<file path="src/rtl/matrix_stream_loader.sv">
// -----------------------------------------------------------------------------
// matrix_stream_loader
//
// Upstream feeder for the matrix-multiply / VGA display top. Elements arrive
// one word per beat on a valid/ready stream. The first E = MATRIX_N*MATRIX_M
// beats form operand A and the next E beats form operand B, both row-major.
// Once both operands are complete, read_ready pulses for one cycle. The
// loader then parks in WAIT_DONE until compute_done rises, and re-arms for
// the next frame. The operand buses only change on accepted beats, so they
// stay stable from read_ready until the next frame starts loading.
//
// Optional feature macro: LOADER_SLAST_EN
//   When defined, the s_last port exists and framing is checked against it.
//   A mismatch between s_last and the final-beat position pulses frame_err,
//   discards the frame position and restarts at A index 0. When the macro is
//   undefined, framing is purely by beat count and frame_err stays 0.
//
// Ports:
//   clk          in   system clock (only clock)
//   reset        in   asynchronous, active-low reset
//   s_valid      in   element valid
//   s_ready      out  loader can accept an element (decoded from state)
//   s_data       in   element value, WIDTH bits, unsigned
//   s_last       in   final beat of frame (LOADER_SLAST_EN only)
//   compute_done in   multiplier completion; acted on at its rising edge
//   matrix_a     out  operand A, flat, element (r,c) at (r*M+c)*WIDTH
//   matrix_b     out  operand B, flat, same layout
//   read_ready   out  one-cycle pulse, both operands complete
//   busy         out  high in PRESENT and WAIT_DONE
//   frame_err    out  one-cycle pulse on a framing violation
//   frame_count  out  number of frames presented, wraps at 256
// -----------------------------------------------------------------------------
module matrix_stream_loader #(
  parameter int MATRIX_N = 3,
  parameter int MATRIX_M = 3,
  parameter int WIDTH    = 16
) (
  input  logic                               clk,
  input  logic                               reset,
  input  logic                               s_valid,
  output logic                               s_ready,
  input  logic [WIDTH-1:0]                   s_data,
`ifdef LOADER_SLAST_EN
  input  logic                               s_last,
`endif
  input  logic                               compute_done,
  output logic [MATRIX_N*MATRIX_M*WIDTH-1:0] matrix_a,
  output logic [MATRIX_N*MATRIX_M*WIDTH-1:0] matrix_b,
  output logic                               read_ready,
  output logic                               busy,
  output logic                               frame_err,
  output logic [7:0]                         frame_count
);

  localparam int E     = MATRIX_N * MATRIX_M;
  localparam int IDX_W = (E > 1) ? $clog2(E) : 1;
  localparam logic [IDX_W-1:0] LAST_IDX = IDX_W'(E - 1);

  typedef enum logic [2:0] {
    S_IDLE      = 3'd0,
    S_LOAD_A    = 3'd1,
    S_LOAD_B    = 3'd2,
    S_PRESENT   = 3'd3,
    S_WAIT_DONE = 3'd4
  } state_t;

  state_t           state_q;
  logic [IDX_W-1:0] idx_q;
  logic [7:0]       frame_count_q;
  logic             read_ready_q;
  logic             frame_err_q;
  logic             compute_done_q;

  logic beat_acc;
  logic idx_last;
  logic cd_rise;
  logic frame_viol;

  // s_ready depends only on registered state, never on s_valid.
  assign s_ready  = (state_q == S_LOAD_A) || (state_q == S_LOAD_B);
  assign busy     = (state_q == S_PRESENT) || (state_q == S_WAIT_DONE);
  assign beat_acc = s_valid && s_ready;
  assign idx_last = (idx_q == LAST_IDX);
  assign cd_rise  = compute_done && !compute_done_q;

`ifdef LOADER_SLAST_EN
  // Only global beat 2E-1 (last index of B) may carry s_last, and it must.
  assign frame_viol = beat_acc && (s_last != ((state_q == S_LOAD_B) && idx_last));
`else
  assign frame_viol = 1'b0;
`endif

  // ---------------------------------------------------------------------------
  // Control FSM with registered pulse outputs and the frame counter.
  // ---------------------------------------------------------------------------
  always_ff @(posedge clk or negedge reset) begin
    if (!reset) begin
      state_q        <= S_IDLE;
      idx_q          <= '0;
      frame_count_q  <= 8'd0;
      read_ready_q   <= 1'b0;
      frame_err_q    <= 1'b0;
      compute_done_q <= 1'b0;
    end else begin
      // Edge register runs in every state so edges seen outside WAIT_DONE
      // are consumed and a level already high on entry is not a new edge.
      compute_done_q <= compute_done;
      read_ready_q   <= 1'b0;
      frame_err_q    <= 1'b0;

      case (state_q)
        S_IDLE: begin
          state_q <= S_LOAD_A;
        end

        S_LOAD_A, S_LOAD_B: begin
          if (beat_acc) begin
            if (frame_viol) begin
              frame_err_q <= 1'b1;
              idx_q       <= '0;
              state_q     <= S_LOAD_A;
            end else if (idx_last) begin
              idx_q <= '0;
              if (state_q == S_LOAD_A) begin
                state_q <= S_LOAD_B;
              end else begin
                // Final B beat: present on the very next cycle.
                state_q       <= S_PRESENT;
                read_ready_q  <= 1'b1;
                frame_count_q <= frame_count_q + 8'd1;
              end
            end else begin
              idx_q <= idx_q + 1'b1;
            end
          end
        end

        S_PRESENT: begin
          state_q <= S_WAIT_DONE;
        end

        S_WAIT_DONE: begin
          if (cd_rise) begin
            state_q <= S_LOAD_A;
          end
        end

        default: begin
          state_q <= S_IDLE;
        end
      endcase
    end
  end

  assign read_ready  = read_ready_q;
  assign frame_err   = frame_err_q;
  assign frame_count = frame_count_q;

  // ---------------------------------------------------------------------------
  // Operand storage: one register pair per element slot. A slot is written
  // only by an accepted beat whose index matches it, which is what keeps the
  // buses stable outside the loading states.
  // ---------------------------------------------------------------------------
  for (genvar gi = 0; gi < E; gi++) begin : g_elem
    logic [WIDTH-1:0] elem_a_q;
    logic [WIDTH-1:0] elem_b_q;
    logic             hit;

    assign hit = beat_acc && (idx_q == IDX_W'(gi));

    always_ff @(posedge clk or negedge reset) begin
      if (!reset) begin
        elem_a_q <= '0;
        elem_b_q <= '0;
      end else if (hit) begin
        if (state_q == S_LOAD_A) begin
          elem_a_q <= s_data;
        end else begin
          elem_b_q <= s_data;
        end
      end
    end

    assign matrix_a[gi*WIDTH +: WIDTH] = elem_a_q;
    assign matrix_b[gi*WIDTH +: WIDTH] = elem_b_q;
  end

endmodule
</file>
<file path="config.mk">
export PLATFORM = ihp-sg13g2
export DESIGN_NAME = matrix_stream_loader
export DESIGN_NICKNAME = d
export VERILOG_FILES = /design/src/rtl/matrix_stream_loader.sv
export SDC_FILE = /design/constraint.sdc
export NUM_CORES = 1
export LEC_CHECK = 0
export ABC_AREA = 1
export BUFFER_PORTS_ARGS = -buffer_cell sg13g2_buf_2
export CELL_PAD_IN_SITES_DETAIL_PLACEMENT = 1
export CELL_PAD_IN_SITES_GLOBAL_PLACEMENT = 1
export CORE_MARGIN = 22
export CORE_UTILIZATION = 45
export CTS_BUF_LIST = sg13g2_buf_8
export DETAILED_ROUTE_END_ITERATION = 8
export GPL_TIMING_DRIVEN = 0
export PLACE_DENSITY = 0.9
export SYNTH_ARGS = -nofsm -noshare
export SYNTH_HDL_FRONTEND = slang
export SYNTH_SLANG_ARGS = --single-unit
</file>
<file path="constraint.sdc">
create_clock -name clk -period 1.32 [get_ports clk]
set_input_delay 0.264 -clock clk [delete_from_list [all_inputs] [get_ports clk]]
set_output_delay 0.264 -clock clk [all_outputs]
set_load 0.01 [all_outputs]
</file>
# Word-level counts from Yosys, hierarchy flattened
# Index checks and enable logic that the tools add are counted.
# W data, S select, Z words.
[classes]
n_reduce_logical = 38
mux = 10
n_eq_ne = 15
addsub = 2
n_bitwise = 1
[op_table]
columns = ["cell", "count"]
rows = [
  ["$reduce_and A2 Y1", 19],
  ["$eq A4 B3 Y1 const B", 4],
  ["$pmux W3 S4", 1],
  ["$logic_and A1 B1 Y1", 11],
  ["$mux W3", 3],
  ["$add A8 B1 Y8 const B", 1],
  ["$eq A4 B2 Y1 const B", 2],
  ["$eq A3 B2 Y1 const B", 2],
  ["$ne A2 B2 Y1 const B", 3],
  ["$mux W1", 5],
  ["$add A4 B1 Y4 const B", 1],
  ["$eq A4 B1 Y1 const B", 1],
  ["$eq A4 B4 Y1 const B", 1],
  ["$logic_not A4 Y1", 1],
  ["$mux W4", 1],
  ["$reduce_and A4 Y1", 1],
  ["$eq A3 B1 Y1 const B", 1],
  ["$eq A3 B3 Y1 const B", 1],
  ["$logic_not A3 Y1", 1],
  ["$reduce_and A3 Y1", 1],
  ["$logic_or A1 B1 Y1", 2],
  ["$reduce_or A2 Y1", 1],
  ["$logic_not A1 Y1", 1],
  ["$not A1 Y1", 1],
]
[totals]
output_inout_bits = 300
inputBits = 20
wordCells = 89
reg_bits = 305

# Depth between registers and ports, before layout
# Gate-level depths: netlist (run 1).
[depth]
word_depth = 5
mapped_depth = 11

# Least setup slack after synthesis (run 1)
# No wires, ideal clock.
[synth_path]
path_kind = "register to register"
from = "reg state_q[1]"
to = "reg g_elem[4].elem_b_q[10]"
setup_ns = 0.118
arrival_ns = 1.023
stages_incl_launch_ff = 12
t_required_ns = 1.202
setup_slack_ns = 0.179
cell_sequence = "dfrbpq_1 -> buf_8 -> inv_4 -> nand3_1 -> buf_4 -> a21oi_2 -> buf_8 -> nand4_1 -> buf_4 -> buf_8 -> nand2_2 -> nand2_2"
[synth_via]
elab_chain_cells = 5
word_cells_on_any_way = 7
[synth_rtl]
columns = ["element", "line_no", "source"]
rows = [
  ["start, declared", "67", "state_t state_q;"],
  ["start signal, assigned", "98", "state_q <= S_IDLE;"],
  ["start signal, assigned", "113", "state_q <= S_LOAD_A;"],
  ["start signal, assigned", "121", "state_q <= S_LOAD_A;"],
  ["$eq A3 B1 Y1 or $eq A3 B2 Y1 (tied branches)", "80, 176", ""],
  ["$logic_or A1 B1 Y1", "80", "assign s_ready = (state_q == S_LOAD_A) || (state_q == S_LOAD_B);"],
  ["$logic_and A1 B1 Y1", "82", "assign beat_acc = s_valid && s_ready;"],
  ["$logic_and A1 B1 Y1", "169", "assign hit = beat_acc && (idx_q == IDX_W'(gi));"],
  ["$reduce_and A2 Y1 (no line) (*)", "n/a", ""],
  ["end signal, assigned", "179", "elem_b_q <= s_data;"],
  ["end, declared", "166", "logic [WIDTH-1:0] elem_b_q;"],
]
# Mark *: on every way between the ends. The rest lies on a longest branch, timed or not.
# A chain may end at the register's enable or synchronous reset.

# Final worst setup path (run 1)
[layout_path]
from = "reg state_q[2]"
to = "reg g_elem[2].elem_b_q[7]"
[layout_via]
elab_chain_cells = 5
word_cells_on_any_way = 7
[layout_rtl]
columns = ["element", "line_no"]
rows = [
  ["$eq A3 B1 Y1 or $eq A3 B2 Y1 (tied branches)", "80, 176"],
  ["$logic_or A1 B1 Y1", "80"],
  ["$logic_and A1 B1 Y1", "82"],
  ["$logic_and A1 B1 Y1", "169"],
  ["$reduce_and A2 Y1 (no line) (*)", "n/a"],
  ["end signal, assigned", "179"],
  ["end, declared", "166"],
]
# Marked as above.

==> key figures, run 1 <==
Status
  • Status: complete, but fails checks
  • Violations in the final reports: setup timing

Floorplanning
  • Initial Utilization: 45.4%
  • CORE AREA: 53500 um2
  • Die Footprint: between 70000 and 80000 um2
  • I/O pin cnt: between 300 and 400
  • Rows: 61
  • Die height: between 200 and 300 um
  • Die width: 276 um
  • Tapcells: 0

Final layout
  • Commonest non-fill, non-tap cells in the layout: nand2_2 (343), buf_2 (341), dfrbpq_1 (299)
  • Layout fillers: 3203
  • Antenna fix cells: 0
  • Share of cells above drive strength 1: 48.9%
  • Multi-input logic area: 8180 um2
  • Seq. cell area: 15000 um2
  • Most common cell after layout, fill and taps aside: nand2_2
  • Nets: just under 2000
  • Area growth syn-to-layout: 40.6%

Synthesis
  • Register bit total from synthesis: between 300 and 400
  • Cell Area, Synth: ~24000 um2
  • Post-Syn Nets: between 1000 and 1500
  • Mean post-synth cell area: 18.5 um2
  • Syn Inst Count: 1313
  • Synth cell types: 24
  • Post-synthesis sequential area ratio: approximately 62%
  • YS warnings: 1
  • Synth top area share: 61.6%
  • Top post-synthesis cells by area: dfrbpq_1 (62%), nand2_1 (12%), nand3_1 (7.6%)
  • Dominant cell type by area after synthesis: dfrbpq_1

STA
  • Actual slew at the worst max-slew pin: 0.391 ns
  • Final worst setup slack: -0.372 ns
  • Fin. Hold Viols: 0
  • RSZ-0062 raised after global routing: true
  • Worst clock skew: 0.0150 ns
  • Slew Limit Fails: 0
  • TNS Setup: -52.10 ns
  • Period utilisation layout: 128%
  • Min Hold Slack: between 0.06 and 0.07 ns
  • Slew HR: 84.4%
  • Max Freq: 0.591 GHz
  • Final worst path period need: 1.69 ns
  • Final setup vio count: 279
  • Max-fanout violation count: 0

Worst setup path
  • Most frequent CP cell: nand3_1
  • Critical R2R Capture: g_elem[2].elem_b_q[7]$_DFFE_PN0P_
  • CP Capture Type: register
  • Reg2reg start: state_q[2]$_DFFE_PN0P_
  • Slowest CP cell: dfrbpq_2
  • Reg2Reg Setup Slack: -0.37 ns
  • Critical Path RT: 1.49 ns
  • Max stage delay on crit path: roughly 0.21 ns
  • Critical-path maximum fanout: 8
  • Reg2reg path depth: 13
  • Worst setup SP type: register
  • Cell Chain, Critical Path: inv_4, nand3_1, buf_4, buf_16, nand2_2, nand3_1, nor2b_1, buf_4, buf_1, buf_8, buf_8, nand3_1, nand2_2
  • Critical path class: register to register
  • Arr. time, crit path: 1.86 ns

Hold path
  • Hold Path Stages: 1
  • End of the worst hold path: compute_done_q$_DFF_PN0_
  • Worst hold path class: input port to register
  • Min-Delay Startpoint: compute_done

Placed design
  • Count of input and output buffers: between 300 and 400
  • DP Wirelength: 57100 um
  • GP Congestion: 0.595

Power
  • LEAKAGE: 1310 nW
  • Pwr/cell area: 1040 nW/um2
  • Internal: approximately 25 mW
  • Max rail drop VDD: 14.0 mV
  • Sequential Power Share: between 50% and 60%
  • Sw Share: 30.4%
  • Clk network pwr share: about 15%
  • Combinational share of power: between 30% and 40%
  • Net switching power figure: between 10 and 15 mW

Drt
  • Final WL: 97200 um
  • Vias/cell: slightly above 7
  • Vias after detailed routing: 13900
  • First-pass DRT Iterations: 5
  • WL Metal4: around 10000 um
  • Avg WL per Cell: 50.3 um
  • Metal2 Routed Length: 49300 um
  • # DRC: 0
  • Final ANT Viol Nets: 0
  • Metal3 Wirelength: ~38000 um
  • Starting DRT DRC Count: 1372

GRT
  • Largest net degree at the start of global routing: 9
  • Overflow after GRT: 0
  • Initial antenna violation count: 0
  • First-pass GRT wire length: roughly 120000 um
  • Vias in the first global route: 13000
  • Total track usage: 14.1%

Clock tree
  • Clock transition at the registers of the reported paths: 0.04 ns
  • Clock latency on the worst-skew pair: 0.29 ns
  • CTS max path bufs: 3
  • CTS tree: done
  • Clock sink count: roughly 300
  • Num CTS Buffers: 48
  • H-Tree Depth: 3
  • CTS Root Cell: buf_8

Run
  • Max_cap viols: 0
[stage by stage]
| step | std cells | worst slack, ns | utilization, % | power [mW] | instance area (um2) |
|---|---|---|---|---|---|
| final | 1932 | -0.372 | 63.8 | 35.4 | 34100 |
| after global routing | 1932 | -0.398 | 63.8 | 36.4 | 34100 |
| after CTS | 1894 | -0.169 | 61.0 | 33.2 | 32600 |
| after detailed placement | 1777 | -0.859 | 52.8 | 26.6 | 28200 |
| after global placement | 1631 | -2.85 | 50.8 | 26.0 | 27100 |
| after floorplan | 1313 | 0.179 | - | 21.8 | 24300 |
[worst max-delay path: cells and delay by family, from the launching register on]
| kind | cells | cell delay (ns) |
|---|---|---|
| and+or+nand+nor | 6 | 0.69 |
| buffers and inverters | 7 | 0.67 |
| DFF | 1 | 0.21 |
[cell usage after synthesis, drive strengths merged]
| cell type | n |
|---|---|
| dfrbpq | 305 |
| inv | 33 |
| nor3 | 3 |
| nor2b | 9 |
| a21oi | 5 |
| nand4 | 14 |
| xnor2 | 4 |
| nand2b | 1 |
| nor2 | 17 |
| xor2 | 1 |
| nand2 | 496 |
| buf | 118 |
| tielo | 1 |
| nand3 | 204 |
| o21ai | 102 |
[logic make-up after synthesis]
kind of cell              share of synthesized area, %
and+or+nand+nor                                   25.8
other                                           0.0299
buffers and inverters                             8.25
xor gates and xnor gates                         0.299
DFF                                               61.6
AOI/OAI and AO/OA                                 4.02
[power groups by stage]
| stage | sequential [mW] | combinational (mW) | clock [mW] |
|---|---|---|---|
| 2_1_floorplan | 18.7 | 3.07 | 0 |
| 6_report | 18.9 | 11.1 | 5.42 |
| 4_1_cts | 18.5 | 9.56 | 5.09 |
| 5_1_grt | 19.1 | 11.7 | 5.64 |
| 3_5_place_dp | 18.5 | 8.13 | 0 |
| 3_3_place_gp | 18.5 | 7.48 | 0 |
[how the worst max path moves through the flow]
stage                           start                            endpoint  slack, ns  cells past startpoint
4_1_cts        state_q[0]$_DFFE_PN0P_   g_elem[3].elem_a_q[4]$_DFFE_PN0P_      -0.17                     12
5_1_grt        state_q[2]$_DFFE_PN0P_  g_elem[2].elem_a_q[10]$_DFFE_PN0P_      -0.40                     14
6_report       state_q[2]$_DFFE_PN0P_   g_elem[2].elem_b_q[7]$_DFFE_PN0P_      -0.37                     13
3_3_place_gp                    reset  g_elem[6].elem_a_q[11]$_DFFE_PN0P_      -2.85                      1
3_5_place_dp   state_q[2]$_DFFE_PN0P_   g_elem[0].elem_a_q[4]$_DFFE_PN0P_      -0.86                     13
2_1_floorplan  state_q[1]$_DFFE_PN0P_  g_elem[4].elem_b_q[10]$_DFFE_PN0P_       0.18                     11
[routing by layer]
| layer | vias up | share of wire, % | track usage, % |
|---|---|---|---|
| Metal3 | 944 | 39 | 20.3 |
| Metal4 | 29 | 10 | 1.89 |
| Metal2 | 7212 | 51 | 36.3 |
| Metal1 | 5742 | - | - |
| Metal5 | - | 0.23 | 0 |
[final cells by class]
class	instances	area share, %
Tie cell	1	0.0213
Buffer	112	5.90
Sequential cell	305	43.8
Timing Repair Buffer	574	22.2
Clock buffer	49	3.39
Clock inverter	2	0.0692
Inverter	33	0.590
Multi-Input combinational cell	856	24.0
[sequential cells by signal, indices dropped and copies added, names as in the netlist]
signal / flops
g_elem.elem_a_q: 144
g_elem.elem_b_q: 144
frame_count: 8
idx_q: 4
state_q: 3
compute_done_q: 1
read_ready: 1
[timing repair]
action                                  4_1_cts  5_1_grt
pin swaps                                    35       35
endpoints found under the setup margin      308      305
hold buffers                                  0        0
setup buffers                                67       47
gates resized for setup                     411      210
(Power assumes the default switching activity.)
==> run 2, diff against run 1 <==
--- a/config.mk
+++ b/config.mk
@@ -13,6 +13,7 @@
 export CORE_UTILIZATION = 45
 export CTS_BUF_LIST = sg13g2_buf_8
 export DETAILED_ROUTE_END_ITERATION = 8
+export GPL_ROUTABILITY_DRIVEN = 0
 export GPL_TIMING_DRIVEN = 0
 export PLACE_DENSITY = 0.9
 export SYNTH_ARGS = -nofsm -noshare
==> constraint.sdc (replaced) <==
create_clock -name clk -period 1.32 [get_ports clk]
set_input_delay 0.066 -clock clk [delete_from_list [all_inputs] [get_ports clk]]
set_output_delay 0.066 -clock clk [all_outputs]
set_load 0.01 [all_outputs]
==> run 2 against run 1 <==
- the run still ends with setup timing unresolved
- die area did not move
- critical path depth rose by 1
- sequential power barely moved
- clock-buffer cell count did not move
- wire length rose by 0.38%
- setup slack improved by 0.11 ns
- global-route usage rose by 0.37 points
- hold slack improved by 0.064 ns
- clock skew rose by 0.0049 ns
- critical endpoint is now g_elem[0].elem_a_q[12]$_DFFE_PN0P_
- largest power group unchanged
==> key figures, run 2 (synthesis gave the netlist of run 1 again) <==
Status
  • Status: complete, but fails checks
  • Violations in the final reports: setup timing

GRT
  • Largest net degree at the start of global routing: 9 (unchanged)
  • Grt Metal3 use: 20.5% (+0.14 points)
  • Overflow after GRT: 0 (unchanged)
  • Vias in the first global route: 13100 (+1.1%)
  • GR Layer Usage Metal4: 2.02% (+0.13 points)
  • First-pass GRT wire length: 122000 um (+2.1%)
  • Initial antenna violation count: 0 (unchanged)
  • Layer with the highest usage: Metal2
  • Total track usage: 14.5% (+0.37 points)
  • Metal2 Track Usage GR: 37.7% (+1.4 points)

Clock tree
  • Clock latency on the worst-skew pair: 0.30 ns (about the same)
  • Clock sink count: 305 (unchanged)
  • Num CTS Buffers: 48 (unchanged)
  • CTS tree: done
  • Clock transition at the registers of the reported paths: 0.04 ns (about the same)
  • CTS Root Cell: buf_8
  • H-Tree Depth: 3 (unchanged)
  • CTS max path bufs: 3 (unchanged)

Final layout
  • Layout fillers: 3156 (-1.5%)
  • Share of cells above drive strength 1: 50.2% (+1.3 points)
  • Commonest non-fill, non-tap cells in the layout: nand2_2 (373), buf_2 (345), dfrbpq_1 (301)
  • Antenna fix cells: 0 (unchanged)
  • Most common cell after layout, fill and taps aside: nand2_2
  • Nets: 1972 (+1.1%)
  • Post-route insts no fill: 1953 (+1.1%)
  • Area growth syn-to-layout: 43.2%

Hold path
  • Hold Path Stages: 3 (+2)
  • Min-Delay Startpoint: s_data[4]
  • End of the worst hold path: g_elem[7].elem_a_q[4]$_DFFE_PN0P_
  • Worst hold path class: input port to register

Power
  • Pwr/cell area: 1030 nW/um2 (-0.89%)
  • LEAKAGE: 1280 nW (-1.9%)
  • Total power: 35.8 mW (+0.93%)
  • Max rail drop VDD: 19.4 mV (+39%)

Run
  • Max_cap viols: 0 (unchanged)

STA
  • Worst clock skew: 0.0199 ns (+0.00492 ns)
  • RSZ-0062 raised after global routing: true
  • Slew HR: 83.3% (-1.1 points)
  • Max-fanout violation count: 0 (unchanged)
  • Actual slew at the worst max-slew pin: 0.418 ns (+0.0270 ns)
  • Fin. Hold Viols: 0 (unchanged)
  • Slew Limit Fails: 0 (unchanged)
  • Final worst setup slack: -0.261 ns (+0.111 ns)
  • Period utilisation layout: 120% (-8.4 points)
  • Final setup vio count: 280 (+0.36%)
  • Max Freq: 0.633 GHz (+7.0%)
  • Final worst path period need: 1.58 ns (-0.111 ns)

Worst setup path
  • Worst setup SP type: register
  • Reg2reg start: state_q[2]$_DFFE_PN0P_
  • Critical path class: register to register
  • Critical-path maximum fanout: 8 (unchanged)
  • Reg2reg path depth: 14 (+1)
  • Critical Path RT: 1.49 ns (about the same)
  • Arr. time, crit path: 1.75 ns (-0.11 ns)
  • CP Capture Type: register
  • Reg2Reg Setup Slack: -0.26 ns (+0.11 ns)
  • Critical R2R Capture: g_elem[0].elem_a_q[12]$_DFFE_PN0P_

Floorplanning
  • I/O pin cnt: 320 (unchanged)
  • Die height: 276 um (unchanged)
  • Die width: 276 um (unchanged)
  • Tapcells: 0 (unchanged)
  • CORE AREA: 53500 um2 (unchanged)
  • Rows: 61 (unchanged)
  • Initial Utilization: 45.4% (unchanged)
  • Die Footprint: 76300 um2 (unchanged)

Placed design
  • Count of input and output buffers: 318 (unchanged)
  • Worst slack, placed: -0.859 ns (unchanged)
  • DP Wirelength: 57100 um (unchanged)
  • Placed cells: 1777 (unchanged)

Drt
  • First-pass DRT Iterations: 4 (-1)
  • Final WL: 97600 um (+0.38%)
  • Vias after detailed routing: 14200 (+1.9%)
  • Avg WL per Cell: 50.0 um (-0.70%)
  • Final ANT Viol Nets: 0 (unchanged)
  • Vias/cell: 7.26 (+0.76%)
  • # DRC: 0 (unchanged)
  • Starting DRT DRC Count: 1433 (+4.4%)
-- run 2: timing repair --
action / in CTS / in global routing
pin swaps: 35 / 40
hold endpoints to repair: 33 / 0
gates resized for setup: 411 / 249
setup endpoints to repair: 299 / 301
hold buffers: 17 / 0
setup buffers: 66 / 52
-- run 2: per-layer routing --
| layer | part of all wire [%] | wire, um |
|---|---|---|
| Metal2 | 51 | 49600 |
| Metal3 | 39 | 38200 |
| Metal4 | 9.9 | 9650 |
| Metal5 | 0.090 | 88 |
-- run 2: how the worst max path moves through the flow --
stage / start / end / slack [ns] / depth (start not counted)
after floorplan: state_q[1]$_DFFE_PN0P_ / g_elem[4].elem_b_q[10]$_DFFE_PN0P_ / 0.18 / 11
after global placement: reset / g_elem[6].elem_a_q[11]$_DFFE_PN0P_ / -2.65 / 1
after detailed placement: state_q[2]$_DFFE_PN0P_ / g_elem[0].elem_a_q[4]$_DFFE_PN0P_ / -0.86 / 13
after CTS: state_q[0]$_DFFE_PN0P_ / g_elem[3].elem_a_q[4]$_DFFE_PN0P_ / -0.17 / 12
after global routing: state_q[2]$_DFFE_PN0P_ / g_elem[6].elem_a_q[2]$_DFFE_PN0P_ / -0.37 / 12
final: state_q[2]$_DFFE_PN0P_ / g_elem[0].elem_a_q[12]$_DFFE_PN0P_ / -0.26 / 14
-- run 2: area by class of cell --
type,instances,area [um2],share of cell area [%]
Buffer,113,2100,6.06
Clock buffer,49,1160,3.33
Clock inverter,2,23.6,0.0679
Inverter,33,205,0.590
Multi-Input combinational cell,856,8280,23.8
Sequential cell,305,14900,43.0
Tie cell,1,7.26,0.0209
Timing Repair Buffer,594,8010,23.0
-- run 2: metrics by stage --
stage | util, % | cell area (um2) | hold slack [ns] | setup TNS (ns)
6_report | 65.0 | 34700 | 0.132 | -42.84
5_1_grt | 65.0 | 34700 | 0.110 | -64.93
4_1_cts | 61.5 | 32900 | 0.100 | -27.36
3_5_place_dp | 52.8 | 28200 | 0.167 | -131.20
3_3_place_gp | 50.8 | 27100 | 0.166 | -784.58
2_1_floorplan | - | 24300 | 0.0982 | 0
-- run 2: report_power, final --
| part | switching (mW) | internal [mW] | total, mW |
|---|---|---|---|
| combinational | 6.30 | 5.17 | 11.5 |
| clock | 2.63 | 2.76 | 5.40 |
| sequential | 1.93 | 17.0 | 18.9 |
| total | 10.9 | 24.9 | 35.8 |
-- run 2: worst max-delay path, stage by stage, from the launching register on --
cell      delay, ns
dfrbpq_2       0.21
inv_4          0.04
nand3_1        0.09
buf_4          0.11
buf_16         0.08
a21oi_2        0.13
buf_8          0.13
buf_16         0.07
buf_8          0.06
nand4_1        0.11
buf_4          0.14
buf_8          0.09
buf_16         0.08
nand2_2        0.03
nand2_2        0.07
==> run 3, diff against run 2 <==
--- a/config.mk
+++ b/config.mk
@@ -10,12 +10,11 @@
 export CELL_PAD_IN_SITES_DETAIL_PLACEMENT = 1
 export CELL_PAD_IN_SITES_GLOBAL_PLACEMENT = 1
 export CORE_MARGIN = 22
-export CORE_UTILIZATION = 45
-export CTS_BUF_LIST = sg13g2_buf_8
+export CORE_UTILIZATION = 44
 export DETAILED_ROUTE_END_ITERATION = 8
 export GPL_ROUTABILITY_DRIVEN = 0
 export GPL_TIMING_DRIVEN = 0
-export PLACE_DENSITY = 0.9
+export PLACE_DENSITY = 0.88
 export SYNTH_ARGS = -nofsm -noshare
 export SYNTH_HDL_FRONTEND = slang
 export SYNTH_SLANG_ARGS = --single-unit
==> constraint.sdc (replaced) <==
create_clock -name clk -period 1.8 [get_ports clk]
set_input_delay 0.09 -clock clk [delete_from_list [all_inputs] [get_ports clk]]
set_output_delay 0.09 -clock clk [all_outputs]
set_load 0.01 [all_outputs]
==> run 3 against run 2 <==
- the run now ends clean
- cell area decreased by 12%
- first-iteration DRC count is 44% lower
- critical path depth is 1 lower
- critical path type unchanged
- largest cell class unchanged
- highest routed layer unchanged
==> key figures, run 3 (synthesis gave the netlist of run 1 again) <==
Floorplanning
  • Die Footprint: 77700 um2 (+1.9%)
  • Tapcells: 0 (unchanged)
  • Initial Utilization: 44.8% (-0.56 points)
  • Rows: 61 (unchanged)
  • Die width: 279 um (+0.95%)
  • Die height: 279 um (+0.95%)
  • I/O pin cnt: 320 (unchanged)
  • CORE AREA: 54100 um2 (+1.2%)

STA
  • Worst clock skew: 0.00992 ns (-0.0100 ns)
  • Actual slew at the worst max-slew pin: 0.384 ns (-0.0335 ns)
  • Final setup vio count: 0 (-100%)
  • Slew Limit Fails: 0 (unchanged)
  • Fin. Hold Viols: 0 (unchanged)
  • Final worst path period need: 1.70 ns (+0.123 ns)
  • Max Freq: 0.587 GHz (-7.2%)
  • Final worst setup slack: 0.0957 ns (+0.357 ns)
  • Max-fanout violation count: 0 (unchanged)
  • Slew HR: 84.7% (+1.3 points)
  • Period utilisation layout: 94.7% (-25 points)

Worst setup path
  • Critical Path RT: 1.98 ns (+0.49 ns)
  • Worst setup SP type: register
  • Arr. time, crit path: 1.88 ns (+0.13 ns)
  • Reg2Reg Setup Slack: 0.1 ns (+0.36 ns)
  • Critical path class: register to register
  • CP Capture Type: register
  • Critical-path maximum fanout: 8 (unchanged)

Final layout
  • Area growth syn-to-layout: 26.4%
  • Final instance area: 30700 um2 (-12%)
  • Most common cell after layout, fill and taps aside: nand2_1
  • Share of cells above drive strength 1: 32.5% (-18 points)
  • Commonest non-fill, non-tap cells in the layout: nand2_1 (385), buf_2 (354), dfrbpq_1 (305)
  • Antenna fix cells: 0 (unchanged)
  • Nets: 1869 (-5.2%)
  • Final core occ: 56.7% (-8.3 points)

GRT
  • Overflow after GRT: 0 (unchanged)
  • Initial antenna violation count: 0 (unchanged)
  • Total track usage: 12.3% (-2.2 points)
  • First-pass GRT wire length: 106000 um (-13%)
  • Vias in the first global route: 12300 (-6.0%)
  • Largest net degree at the start of global routing: 9 (unchanged)

Power
  • Internal: 18.7 mW (-25%)
  • LEAKAGE: 1510 nW (+18%)
  • Sequential Power Share: 53.2% (+0.3 points)
  • Net switching power figure: 6.82 mW (-37%)
  • Sw Share: 26.7% (-3.6 points)
  • Max rail drop VDD: 18.1 mV (-6.5%)
  • Pwr/cell area: 832 nW/um2 (-19%)
  • Clk network pwr share: 22.4% (+7.3 points)
  • Combinational share of power: 24.4% (-7.7 points)

Drt
  • Final WL: 75200 um (-23%)
  • Vias/cell: 6.45 (-11%)
  • Avg WL per Cell: 40.7 um (-19%)
  • # DRC: 0 (unchanged)
  • Starting DRT DRC Count: 797 (-44%)
  • First-pass DRT Iterations: 4 (unchanged)
  • Final ANT Viol Nets: 0 (unchanged)
  • Vias after detailed routing: 11900 (-16%)

Hold path
  • Worst hold path class: input port to register

Placed design
  • Post-DP Area: 28200 um2 (unchanged)
  • Count of input and output buffers: 318 (unchanged)
  • DP Wirelength: 57300 um (+0.34%)
  • Worst slack, placed: -0.420 ns (+0.439 ns)

Clock tree
  • Clock sink count: 305 (unchanged)
  • CTS Root Cell: buf_8
  • CTS max path bufs: 3 (unchanged)
  • H-Tree Depth: 3 (unchanged)
  • Clock transition at the registers of the reported paths: 0.03 ns (about the same)
  • Clock latency on the worst-skew pair: 0.31 ns (about the same)
  • CTS tree: done
  • Num CTS Buffers: 48 (unchanged)

Status
  • Status: finished, final reports clean

Run
  • Max_cap viols: 0 (unchanged)
## run 3: cell count changes in the layout (fill, tap and decap cells not counted), moves of 4 or more
cell / change
buf_16: -18
nand2_2: -262
buf_4: +6
nand2_1: +262
dfrbpq_2: -4
buf_2: +9
buf_1: +5
buf_8: -102
dfrbpq_1: +4
## run 3: path summary, 6_finish.rpt
kind                                                   start                                  to  cells after the start
setup / recovery                      state_q[2]$_DFFE_PN0P_   g_elem[6].elem_b_q[3]$_DFFE_PN0P_                     13
hold / removal                                     s_data[4]   g_elem[6].elem_b_q[4]$_DFFE_PN0P_                      3
setup reg to reg                      state_q[2]$_DFFE_PN0P_   g_elem[6].elem_b_q[3]$_DFFE_PN0P_                     13
hold reg to reg            g_elem[5].elem_b_q[0]$_DFFE_PN0P_   g_elem[5].elem_b_q[0]$_DFFE_PN0P_                      2
max in group asynchronous                              reset  g_elem[7].elem_b_q[14]$_DFFE_PN0P_                      6
min in group asynchronous                              reset              state_q[0]$_DFFE_PN0P_                      3
## run 3: worst max-delay path, cell delays in order (launching register included)
cell      delay, ns
dfrbpq_1       0.20
inv_1          0.08
nand3_1        0.09
buf_4          0.09
buf_4          0.10
a21oi_2        0.13
buf_1          0.10
buf_1          0.09
nand4_1        0.12
buf_2          0.17
buf_4          0.11
buf_1          0.15
nand2_1        0.09
nand2_1        0.06
## run 3: what timing repair did
action / 4_1_cts / 5_1_grt
setup buffers: 2 / 5
pin swaps: 3 / 4
endpoints found under the setup margin: 129 / 127
gates cloned: 0 / 0
hold endpoints to repair: 25 / 1
gates resized for setup: 16 / 21
hold buffers: 14 / 1
## run 3: power groups by stage
stage	clock network (mW)	registers [mW]	logic [mW]
after detailed placement	0	13.6	5.99
after CTS	5.69	13.5	6.15
final	5.71	13.6	6.22
after floorplan	0	13.7	2.25
after global placement	0	13.6	5.51
after global routing	5.93	13.7	6.72
## run 3: area by class of cell
type,count,area [um2]
plain buffers,118,1810
clock buffers,50,2070
clock inverters,1,5.44
fillers,3458,23400
inverters,33,192
multi-input cells,856,7310
flip-flops and latches,305,14900
tie cells,1,7.26
repair buffers,486,4330
## run 3: through the flow
step,power (mW),hold slack (ns),TNS [ns],instances
2_1_floorplan,16.0,0.122,0,1313
3_3_place_gp,19.1,0.192,-651.66,1631
3_5_place_dp,19.6,0.195,-14.80,1777
4_1_cts,25.4,0.00199,0,1844
5_1_grt,26.4,0.00394,-0.0187,1850
6_report,25.5,0.0298,0,1850
## run 3: metal layers
metal / wire [um] / up-vias / GRT usage [%]
Metal4: 2950 / 7 / 0.686
Metal5: 109 / - / 0
Metal3: 33100 / 359 / 19.4
Metal1: - / 5591 / -
Metal2: 39100 / 5975 / 30.4
